### src/rtl/midi_pkg.sv
// Shared MIDI definitions: byte classes, message kinds, event codes, parser states.
// Latency: n/a (types, constants and one helper only).
// Backpressure: n/a.
package midi_pkg;

    // Event type codes as presented on o_evt_type
    typedef enum logic [2:0] {
        EVT_NOTE_OFF = 3'd0,
        EVT_NOTE_ON  = 3'd1,
        EVT_CC       = 3'd2,
        EVT_PROG     = 3'd3,
        EVT_BEND     = 3'd4
    } evt_type_e;

    typedef enum logic [1:0] {
        BC_DATA   = 2'd0,   // 0x00-0x7F
        BC_CHAN   = 2'd1,   // 0x80-0xEF
        BC_SYSCOM = 2'd2,   // 0xF0-0xF7
        BC_RT     = 2'd3    // 0xF8-0xFF
    } byte_class_e;

    // Channel message kind is the status high nibble minus 8 (i.e. byte[6:4])
    typedef enum logic [2:0] {
        MK_NOTE_OFF = 3'd0,
        MK_NOTE_ON  = 3'd1,
        MK_POLY_AT  = 3'd2,
        MK_CC       = 3'd3,
        MK_PROG     = 3'd4,
        MK_CHAN_AT  = 3'd5,
        MK_BEND     = 3'd6,
        MK_NONE     = 3'd7
    } msg_kind_e;

    typedef enum logic [1:0] {
        ST_IDLE    = 2'd0,
        ST_WAIT_D1 = 2'd1,
        ST_WAIT_D2 = 2'd2,
        ST_SYSEX   = 2'd3
    } state_e;

    localparam logic [7:0] DATA_MAX    = 8'h7F;
    localparam logic [7:0] CHAN_MAX    = 8'hEF;
    localparam logic [7:0] SYSCOM_MAX  = 8'hF7;
    localparam logic [7:0] SYSEX_START = 8'hF0;

    // Program change and channel pressure carry a single data byte
    function automatic logic is_two_byte(input msg_kind_e k);
        return (k != MK_PROG) && (k != MK_CHAN_AT);
    endfunction

endpackage

### src/rtl/midi_byte_class.sv
// Classifies a received MIDI byte and extracts the channel message kind.
// Latency: purely combinational.
// Backpressure: none; evaluates every cycle.
// Ports: i_byte  - byte under test
//        o_class - byte_class_e code (data / channel status / system common / realtime)
//        o_kind  - msg_kind_e code for channel status bytes, MK_NONE otherwise
module midi_byte_class
    import midi_pkg::*;
(
    input  logic [7:0] i_byte,
    output logic [1:0] o_class,
    output logic [2:0] o_kind
);

    always_comb begin
        o_class = BC_RT;
        o_kind  = MK_NONE;
        if (i_byte <= DATA_MAX) begin
            o_class = BC_DATA;
        end else if (i_byte <= CHAN_MAX) begin
            o_class = BC_CHAN;
            o_kind  = i_byte[6:4];
        end else if (i_byte <= SYSCOM_MAX) begin
            o_class = BC_SYSCOM;
        end
    end

endmodule

### src/rtl/midi_parser.sv
// MIDI byte-stream parser producing channel voice events with running status.
// Latency: event / error strobe one cycle after the strobe of the deciding byte.
// Backpressure: none; accepts one byte per cycle, back-to-back.
// Ports: i_clk, i_res_n (sync, active-low); i_rxFlg/i_rxData received byte strobe;
//        o_evt_valid + o_evt_type/ch/d1/d2 event (fields hold between events);
//        o_err protocol error strobe.
module midi_parser
    import midi_pkg::*;
#(
    parameter bit         OMNI    = 1'b1,
    parameter logic [3:0] CHANNEL = 4'd0
) (
    input  logic       i_clk,
    input  logic       i_res_n,
    input  logic       i_rxFlg,
    input  logic [7:0] i_rxData,
    output logic       o_evt_valid,
    output logic [2:0] o_evt_type,
    output logic [3:0] o_evt_ch,
    output logic [6:0] o_evt_d1,
    output logic [6:0] o_evt_d2,
    output logic       o_err
);

    state_e    r_state;
    msg_kind_e r_rs_kind;
    logic [3:0] r_rs_ch;
    logic [6:0] r_d1;
    logic       r_got_d1;     // a data byte arrived since the last status byte
    logic       r_evt_valid;
    logic [2:0] r_evt_type;
    logic [3:0] r_evt_ch;
    logic [6:0] r_evt_d1;
    logic [6:0] r_evt_d2;
    logic       r_err;

    logic [1:0] w_class;
    logic [2:0] w_kind;
    state_e     w_state_nxt;
    logic       w_rs_load;
    logic       w_rs_clear;
    logic       w_d1_latch;
    logic       w_err;
    logic       w_fire;
    evt_type_e  w_type;
    logic [6:0] w_d1;
    logic [6:0] w_d2;
    logic       w_incomplete;
    logic       w_ch_match;

    midi_byte_class u_class (
        .i_byte  (i_rxData),
        .o_class (w_class),
        .o_kind  (w_kind)
    );

    // A status byte cuts off a message only if data is still owed
    assign w_incomplete = (r_state == ST_WAIT_D2) || ((r_state == ST_WAIT_D1) && !r_got_d1);
    // Filtered messages are still parsed; only the event is suppressed
    assign w_ch_match   = OMNI || (r_rs_ch == CHANNEL);

    always_comb begin
        w_state_nxt = r_state;
        w_rs_load   = 1'b0;
        w_rs_clear  = 1'b0;
        w_d1_latch  = 1'b0;
        w_err       = 1'b0;
        w_fire      = 1'b0;
        w_type      = EVT_NOTE_OFF;
        w_d1        = r_d1;
        w_d2        = '0;
        if (i_rxFlg) begin
            case (byte_class_e'(w_class))
                BC_DATA: begin
                    case (r_state)
                        ST_IDLE: w_err = 1'b1;
                        ST_WAIT_D1: begin
                            w_d1_latch = 1'b1;
                            if (is_two_byte(r_rs_kind)) begin
                                w_state_nxt = ST_WAIT_D2;
                            end else if (r_rs_kind == MK_PROG) begin
                                w_fire = w_ch_match;
                                w_type = EVT_PROG;
                                w_d1   = i_rxData[6:0];
                            end
                        end
                        ST_WAIT_D2: begin
                            w_state_nxt = ST_WAIT_D1;
                            w_d2        = i_rxData[6:0];
                            case (r_rs_kind)
                                MK_NOTE_OFF: begin
                                    w_fire = w_ch_match;
                                    w_type = EVT_NOTE_OFF;
                                end
                                MK_NOTE_ON: begin
                                    w_fire = w_ch_match;
                                    // velocity 0 is the conventional note-off
                                    w_type = (i_rxData[6:0] == 7'd0) ? EVT_NOTE_OFF : EVT_NOTE_ON;
                                end
                                MK_CC: begin
                                    w_fire = w_ch_match;
                                    w_type = EVT_CC;
                                end
                                MK_BEND: begin
                                    w_fire = w_ch_match;
                                    w_type = EVT_BEND;
                                end
                                default: ; // poly pressure: parsed, no event
                            endcase
                        end
                        default: ; // SysEx payload is dropped
                    endcase
                end
                BC_CHAN: begin
                    w_err       = w_incomplete;
                    w_rs_load   = 1'b1;
                    w_state_nxt = ST_WAIT_D1;
                end
                BC_SYSCOM: begin
                    w_err       = w_incomplete;
                    w_rs_clear  = 1'b1;
                    w_state_nxt = (i_rxData == SYSEX_START) ? ST_SYSEX : ST_IDLE;
                end
                default: ; // realtime bytes are transparent
            endcase
        end
    end

    always_ff @(posedge i_clk) begin
        if (!i_res_n) begin
            r_state <= ST_IDLE;
        end else begin
            r_state <= w_state_nxt;
        end
    end

    always_ff @(posedge i_clk) begin
        if (!i_res_n) begin
            r_rs_kind   <= MK_NONE;
            r_rs_ch     <= '0;
            r_d1        <= '0;
            r_got_d1    <= 1'b0;
            r_evt_valid <= 1'b0;
            r_evt_type  <= '0;
            r_evt_ch    <= '0;
            r_evt_d1    <= '0;
            r_evt_d2    <= '0;
            r_err       <= 1'b0;
        end else begin
            if (w_rs_load) begin
                r_rs_kind <= msg_kind_e'(w_kind);
                r_rs_ch   <= i_rxData[3:0];
                r_got_d1  <= 1'b0;
            end else if (w_rs_clear) begin
                r_rs_kind <= MK_NONE;
                r_rs_ch   <= '0;
                r_got_d1  <= 1'b0;
            end else if (w_d1_latch) begin
                r_got_d1  <= 1'b1;
            end
            if (w_d1_latch) begin
                r_d1 <= i_rxData[6:0];
            end
            r_evt_valid <= w_fire;
            r_err       <= w_err;
            if (w_fire) begin
                r_evt_type <= w_type;
                r_evt_ch   <= r_rs_ch;
                r_evt_d1   <= w_d1;
                r_evt_d2   <= w_d2;
            end
        end
    end

    assign o_evt_valid = r_evt_valid;
    assign o_evt_type  = r_evt_type;
    assign o_evt_ch    = r_evt_ch;
    assign o_evt_d1    = r_evt_d1;
    assign o_evt_d2    = r_evt_d2;
    assign o_err       = r_err;

endmodule

### config.mk
export PLATFORM = asap7
export DESIGN_NAME = midi_parser
export DESIGN_NICKNAME = d
export VERILOG_FILES = /design/src/rtl/midi_pkg.sv /design/src/rtl/midi_byte_class.sv /design/src/rtl/midi_parser.sv
export SDC_FILE = /design/constraint.sdc
export NUM_CORES = 1
export LEC_CHECK = 0
export ABC_AREA = 1
export ABC_CLOCK_PERIOD_IN_PS = 280
export CAP_MARGIN = 20
export CORE_UTILIZATION = 55
export CORNER = TC
export CTS_BUF_LIST = BUFx16f_ASAP7_75t_R
export CTS_CLUSTER_SIZE = 16
export DETAILED_ROUTE_END_ITERATION = 10
export DONT_BUFFER_PORTS = 1
export PLACE_DENSITY = 0.73
export SETUP_SLACK_MARGIN = 30.0
export SLEW_MARGIN = 5
export SYNTH_ARGS = -nofsm -noshare
export SYNTH_HDL_FRONTEND = slang
export SYNTH_HIERARCHICAL = 1
export SYNTH_MINIMUM_KEEP_SIZE = 0
export SYNTH_SLANG_ARGS = --single-unit
### constraint.sdc
# times in ps, capacitances in fF
create_clock -name i_clk -period 280 [get_ports i_clk]
set_clock_uncertainty 20 [all_clocks]
set_input_delay 14 -clock i_clk [delete_from_list [all_inputs] [get_ports i_clk]]
set_output_delay 14 -clock i_clk [all_outputs]
set_load 1 [all_outputs]
==> reports/results.tsv, run 1 <==
stage	metric	value	unit
grt	All-Layer GR Usage	8.229	%
floorplan	core area	63.42	sq um
worst_setup_path	FF-to-FF End	o_evt_d2[5]	
sta	RSZ-0062 raised after global routing	true	
power	Sequential Power Share	38.4	%
grt	gr ovfl total	0	
clock_network	Reg clk slew, reported paths	11	ps
sta	relative slew slack	57.71	%
sta	Finish-stage setup viols	0	
worst_setup_path	worst r2r path cells	8	
run	# Max-Cap Violations	0	
floorplan	die height	10.17	um
worst_setup_path	worst reg2reg startpoint	r_rs_kind[0]	
logic_synthesis	asr flop ratio synth	0	%
detailed_routing	overall routed net length	639	um
sta	fin. max-slew vios	0	
detailed_routing	Vias	2395	
worst_setup_path	crit path capture	o_evt_d2[5]	
power	internal power	352.5	uW
clock_network	clock root buffer	BUFx16f	
logic_synthesis	top-count cell post-synth	INVx1	
logic_synthesis	Most used DFF post-synth	DFFHQNx1	
sta	Fmax achieved	3.842	GHz
worst_setup_path	Reg2Reg Setup Slack	20	ps
grt	first-pass GRT wire length	1079	um
logic_synthesis	Avg Inst Size Synth	0.1303	sq um
power	combinational share of power	13.6	%
clock_network	H-tree levels	2	
clock_network	CTS Buf Count	5	
detailed_routing	routed length per instance	1.622	um
grt	maximum number of pins on one net before global-route repair	23	
run_status	status	complete, no violations	
power	Sw Share	24.26	%
floorplan	Initial Util	57.95	%
logic_synthesis	Post-Syn Nets	293	
detailed_routing	Post-DRT Antenna Nets	0	
final_layout	area of the multi-input gates	21.56	sq um
clock_network	Clock Latency Late Sink	40	ps
floorplan	full die area	103.5	sq um
clock_network	maximum clock path buffer count	2	
grt	number of global-route vias before repair	2282	
logic_synthesis	cell taking the most area after synthesis	DFFHQNx1	
worst_setup_path	CP startpoint kind	flop	
logic_synthesis	Netlist Area Pre-Place	36.76	sq um
power	P_sw	112.9	uW
detailed_routing	# DRC	0	
logic_synthesis	synth cell count leaders	INVx1, NAND2x1, DFFHQNx1	
final_layout	share of cells above drive strength 1	40.18	%
final_layout	register area	11.66	sq um
detailed_routing	Initial DRC Count	35	
logic_synthesis	register area share after synthesis	31.73	%
detailed_routing	DR pass1 iterations	2	
power	pwr/cell area	10440	nW/um^2
sta	period utilisation layout	92.96	%
worst_setup_path	worst setup path start	r_rs_kind[0]	
clock_network	total clock sinks	40	
logic_synthesis	top post-synthesis cells by area	DFFHQNx1, NAND2x1, NAND3x2	
power	clock network power share	48.0	%
clock_network	CTS tree	done	
sta	Tmin final	260.3	ps
sta	Fin Setup TNS	0	ps
final_layout	Layout area overhead	21.30	%
worst_setup_path	Worst Path Arrival	264	ps
floorplan	Ports	34	
sta	Final Hold Viols	0	
power	LEAKAGE	43.38	nW
logic_synthesis	number of synthesized register bits	40	
worst_setup_path	worst setup path class	flop to flop	
logic_synthesis	Ys Warns	33	
final_layout	Inserted Diodes	0	
sta	worst-margin pin slew	135.3	ps
floorplan	DIE WIDTH	10.17	um
logic_synthesis	Synth top area share	31.73	%
power	peak supply drop	3602	uV
worst_setup_path	Worst setup EP type	flop	
final_layout	Final nets	346	
logic_synthesis	synthesized instance count	282	
place	dpl cells	347	
worst_setup_path	Req. time, crit path	284	ps
place	IO buf count	0	
detailed_routing	vias per inst	6.079	
logic_synthesis	Yosys cell types	32	
worst_setup_path	critical path fanouts, max	7	
worst_hold_path	Hold Crit Class	input port to flop	
final_layout	Cell Count, Final, Fillers Out	394	
floorplan	Cell Rows	29	
place	final RePlAce weighted congestion	0.5070	
final_layout	final-layout fill cell count	305	
place	DP HPWL	449.1	um
cell families (layout without fill, tap and decap cells):
| group | count (synthesis) | in the layout | synth area share [%] |
|---|---|---|---|
| AO/OA/AOI/OAI | 64 | 64 | 19.60 |
| XOR/XNOR | 2 | 2 | 0.8727 |
| adder cells (fa/ha/maj) | 1 | 1 | 0.3570 |
| buffers and inverters | 65 | 119 | 10.23 |
| flip-flops | 40 | 40 | 31.73 |
| AND/OR/NAND/NOR | 110 | 110 | 37.21 |
worst min-delay path by stage:
stage | startpoint | endpoint | slack [ps] | depth (start not counted)
after global routing | i_rxData[4] | r_d1[4] | 6 | 3
final | i_res_n | o_evt_ch[0] | 4 | 3
after detailed placement | i_res_n | r_state[1] | -2 | 2
after floorplan | i_rxData[0] | r_rs_ch[0] | 3 | 2
after global placement | i_res_n | r_state[1] | -0.7 | 2
after CTS | i_rxData[4] | r_d1[4] | 3 | 3
critical path: stages, from the launching register on:
cell      delay (ps)
DFFHQNx1          63
BUFx3             27
NAND2x1            9
XOR2x2            37
NAND2x2           12
BUFx6f            21
NAND2x2           24
NAND2x1           16
AOI21x1           12
stage by stage:
step                hold slack (ps)  utilization, %  setup slack, ps  total power [mW]  cell area, sq um
floorplan                     3.340               -           -16.95            0.2275             36.92
global placement            -0.6905           61.43            8.049            0.2299             38.96
detailed placement           -2.102           61.43            7.252            0.2302             38.96
CTS                           3.151           69.70            21.95            0.4639             44.21
global route                  5.513           70.30            12.63            0.4739             44.59
finish                        3.562           70.30            19.72            0.4655             44.59
flip-flops by register name, summed over array words and instances (netlist names):
register and count:
o_err 1, o_evt_ch 4, o_evt_d1 7, o_evt_d2 7
o_evt_type 3, o_evt_valid 1, r_d1 7, r_got_d1 1
r_rs_ch 4, r_rs_kind 3, r_state 2
repair_timing:
action                                 in CTS  in global routing
hold buffers                               30                  0
gates cloned                                0                  0
endpoints found under the hold margin      36                  0
resized for setup                           9                  5
pin swaps                                  18                  5
setup endpoints to repair                  19                 24
setup buffers                               7                  2
metal layers:
layer	vias up	share of wire, %	wire [um]	global-route usage, %
M1	981	-	-	-
M2	1277	39	252	18.64
M3	112	47	303	16.28
M4	25	8.8	56	2.820
M5	0	4.1	26	2.351
M6	0	0	0	0
M7	-	0	0	0
power groups by stage:
stage               Sequential [mW]  Clock [mW]  Combinational [mW]
floorplan                     0.184           0              0.0440
global placement              0.183           0              0.0470
detailed placement            0.183           0              0.0471
CTS                           0.179       0.223              0.0614
global route                  0.179       0.229              0.0659
finish                        0.179       0.224              0.0632
cells in the final DEF, fill, tap and decap left out, types with 6 or more instances in the layout:
master,netlist,layout
INVx1,50,47
DFFHQNx1,40,40
NAND2x1,42,39
BUFx2,7,30
AOI21x1,21,21
OA21x2,20,20
BUFx3,1,20
NAND2x2,15,18
NOR2x1,15,14
OAI21x1,10,10
NAND3x2,9,9
NOR2x2,7,8
NAND3x1,8,8
INVx2,2,6
AO21x1,6,6
BUFx16f,0,6
area by class of cell:
class                   count  area share (%)
repair buffers             57           11.31
clock buffers               6           4.317
inverters                  54           5.755
clock inverters             2          0.2943
well taps                  58           3.793
flip-flops and latches     40           26.16
multi-input cells         177           48.36
Note: power is estimated with default switching activity, not from simulation.
==> inputs of run 2 (changes only) <==
Settings changed: ABC_CLOCK_PERIOD_IN_PS 280 to 275, PLACE_DENSITY 0.73 to 0.7.
Clock period 280 ps to 275 ps, I/O delays scaled along.
==> reports/results.tsv, run 2 (synthesis gave the netlist of run 1 again) <==
stage	metric	value	unit	change
run_status	status	complete, no violations		unchanged
worst_setup_path	critical path fanouts, max	8		was 7
floorplan	DIE WIDTH	10.17	um	unchanged
final_layout	commonest non-fill, non-tap cell in the layout	INVx1		unchanged
power	peak supply drop	3719	uV	was 3602 uV
final_layout	Inserted Diodes	0		unchanged
place	IO buf count	0		unchanged
worst_setup_path	worst r2r path cells	8		unchanged
power	LEAKAGE	44.22	nW	was 43.38 nW
worst_setup_path	slowest CP cell	DFFHQNx1		unchanged
worst_setup_path	worst setup path class	flop to flop		unchanged
worst_hold_path	hold-critical path depth	2		was 3
detailed_routing	vias per inst	6.215		was 6.079
detailed_routing	Initial DRC Count	44		was 35
grt	maximum number of pins on one net before global-route repair	23		unchanged
worst_setup_path	Reg2Reg Setup Slack	13	ps	was 20 ps
grt	first-pass GRT wire length	1039	um	was 1079 um
sta	Tmin final	262.1	ps	was 260.3 ps
worst_setup_path	max incr delay on CP	66	ps	was 63 ps
worst_setup_path	CP startpoint kind	flop		unchanged
grt	gr ovfl total	0		unchanged
clock_network	total clock sinks	40		unchanged
power	Sw Share	23.70	%	was 24.26%
final_layout	area of the multi-input gates	21.80	sq um	was 21.56 sq um
final_layout	register area	11.66	sq um	unchanged
floorplan	core area	63.42	sq um	unchanged
worst_setup_path	critical path depth	8		unchanged
power	internal power	357.3	uW	was 352.5 uW
detailed_routing	overall routed net length	632	um	was 639 um
place	final RePlAce weighted congestion	0.5116		was 0.5070
final_layout	most frequent cells in the layout	INVx1, DFFHQNx1, NAND2x1		unchanged
grt	number of global-route vias before repair	2217		was 2,282
final_layout	Layout area overhead	21.70	%	was 21.30%
power	clock network power share	47.6	%	was 48.0%
clock_network	clock root buffer	BUFx16f		unchanged
sta	worst-margin pin slew	135.2	ps	was 135.3 ps
clock_network	CTS tree	done		unchanged
detailed_routing	Vias	2424		was 2,395
worst_setup_path	worst-path cell chain	BUFx3 > NOR3x1 > NOR2x1 > NOR2x2 > NOR2x2 > BUFx12f > NAND2x2 > AOI21x1		was BUFx3 > NAND2x1 > XOR2x2 > NAND2x2 > BUFx6f > NAND2x2 > NAND2x1 > AOI21x1
worst_setup_path	family with the most delay on the worst path	simple AND/OR/NAND/NOR gates		was flip-flops
detailed_routing	# DRC	0		unchanged
power	P_sw	111.0	uW	was 112.9 uW
place	DP HPWL	452.1	um	was 449.1 um
sta	period utilisation layout	95.31	%	was 92.96%
worst_setup_path	cell mode on critical path	NOR2x2		
clock_network	CTS Buf Count	5		unchanged
clock_network	H-tree levels	2		unchanged
final_layout	final-layout fill cell count	335		was 305
run	# Max-Cap Violations	0		unchanged
worst_hold_path	Hold Crit Class	input port to flop		unchanged
detailed_routing	routed length per instance	1.621	um	was 1.622 um
power	combinational share of power	13.5	%	was 13.6%
sta	Final Hold Viols	0		unchanged
sta	RSZ-0062 raised after global routing	true		unchanged
sta	fin. max-slew vios	0		unchanged
clock_network	maximum clock path buffer count	2		unchanged
worst_setup_path	Worst Path Arrival	265	ps	was 264 ps
grt	All-Layer GR Usage	8.050	%	was 8.229%
clock_network	Reg clk slew, reported paths	12	ps	was 11 ps
floorplan	full die area	103.5	sq um	unchanged
floorplan	die height	10.17	um	unchanged
final_layout	Final nets	342		was 346
sta	setup ws final	12.88	ps	was 19.72 ps
worst_setup_path	Worst setup EP type	flop		unchanged
detailed_routing	Post-DRT Antenna Nets	0		unchanged
worst_setup_path	Req. time, crit path	278	ps	was 284 ps
sta	relative slew slack	57.75	%	was 57.71%
power	Final Power	468.3	uW	was 465.5 uW
final_layout	share of cells above drive strength 1	40.36	%	was 40.18%
floorplan	Initial Util	57.95	%	unchanged
clock_network	Clock Latency Late Sink	41	ps	was 40 ps
floorplan	Ports	34		unchanged
sta	Fmax achieved	3.815	GHz	was 3.842 GHz
sta	Finish-stage setup viols	0		unchanged
detailed_routing	DR pass1 iterations	4		was 2
floorplan	Cell Rows	29		unchanged
worst_setup_path	worst path bufs/invs	2		unchanged
place	DP Worst Slack	-1.126	ps	was 7.252 ps
power	pwr/cell area	10470	nW/um^2	was 10,440 nW/um^2
power	Sequential Power Share	38.9	%	was 38.4%
run 2: cell count changes in the layout (fill, tap and decap cells not counted):
cell and delta:
BUFx12f +1, BUFx2 -4, BUFx3 -2, BUFx6f +1
INVx1 +1, INVx3 -1, NAND2x1 -4, NAND2x2 +4
run 2: repair_timing:
action / 4_1_cts / 5_1_grt
hold buffers: 20 / 6
endpoints found under the setup margin: 19 / 20
hold endpoints to repair: 36 / 16
setup buffers: 5 / 3
cloned: 0 / 0
gates resized for setup: 12 / 2
pin swaps: 6 / 10
run 2: final cells by class:
type	instances	area share, %
Tap cell	58	3.781
Multi-Input combinational cell	177	48.73
Sequential cell	40	26.08
Clock buffer	6	4.302
Timing Repair Buffer	53	11.15
Clock inverter	2	0.2282
Inverter	54	5.737
run 2: worst paths after layout:
check,from,endpoint
worst max-delay path,r_rs_kind[1],o_evt_d2[6]
worst min-delay path,i_rxFlg,r_rs_kind[0]
worst max register to register,r_rs_kind[1],o_evt_d2[6]
worst min register to register,r_rs_ch[2],r_rs_ch[2]
run 2: metal layers:
metal,routed length (um),track usage [%],share of wire (%),vias to the layer above
M6,0,0,0,0
M4,52,2.538,8.2,28
M5,26,2.603,4.1,0
M3,311,16.04,49,104
M2,241,18.03,38,1320
M7,0,0,0,-
M1,-,-,-,972
run 2: per-stage QoR:
stage          area [sq um]  instances  hold slack [ps]  setup TNS [ps]  util, %
6_report              44.73        390            2.579               0    70.53
5_1_grt               44.73        390            4.091               0    70.53
4_1_cts               43.94        381           -45.40               0    69.29
3_5_place_dp          39.28        348           -1.750          -2.254    61.93
3_3_place_gp          39.28        348           -1.614               0    61.93
2_1_floorplan         36.97        282            3.090          -234.3        -
run 2: worst register-to-register path: cells and delay by family (launching register included):
kind	cells	stage delay, ps
compound gates	1	11
buf+inv	2	58
flops	1	66
simple gates	5	90
run 2: power by group through the flow:
stage | logic [mW] | registers [mW] | clock network [mW]
2_1_floorplan | 0.0451 | 0.187 | 0
4_1_cts | 0.0585 | 0.182 | 0.224
3_3_place_gp | 0.0481 | 0.186 | 0
3_5_place_dp | 0.0482 | 0.186 | 0
5_1_grt | 0.0657 | 0.182 | 0.231
6_report | 0.0633 | 0.182 | 0.223
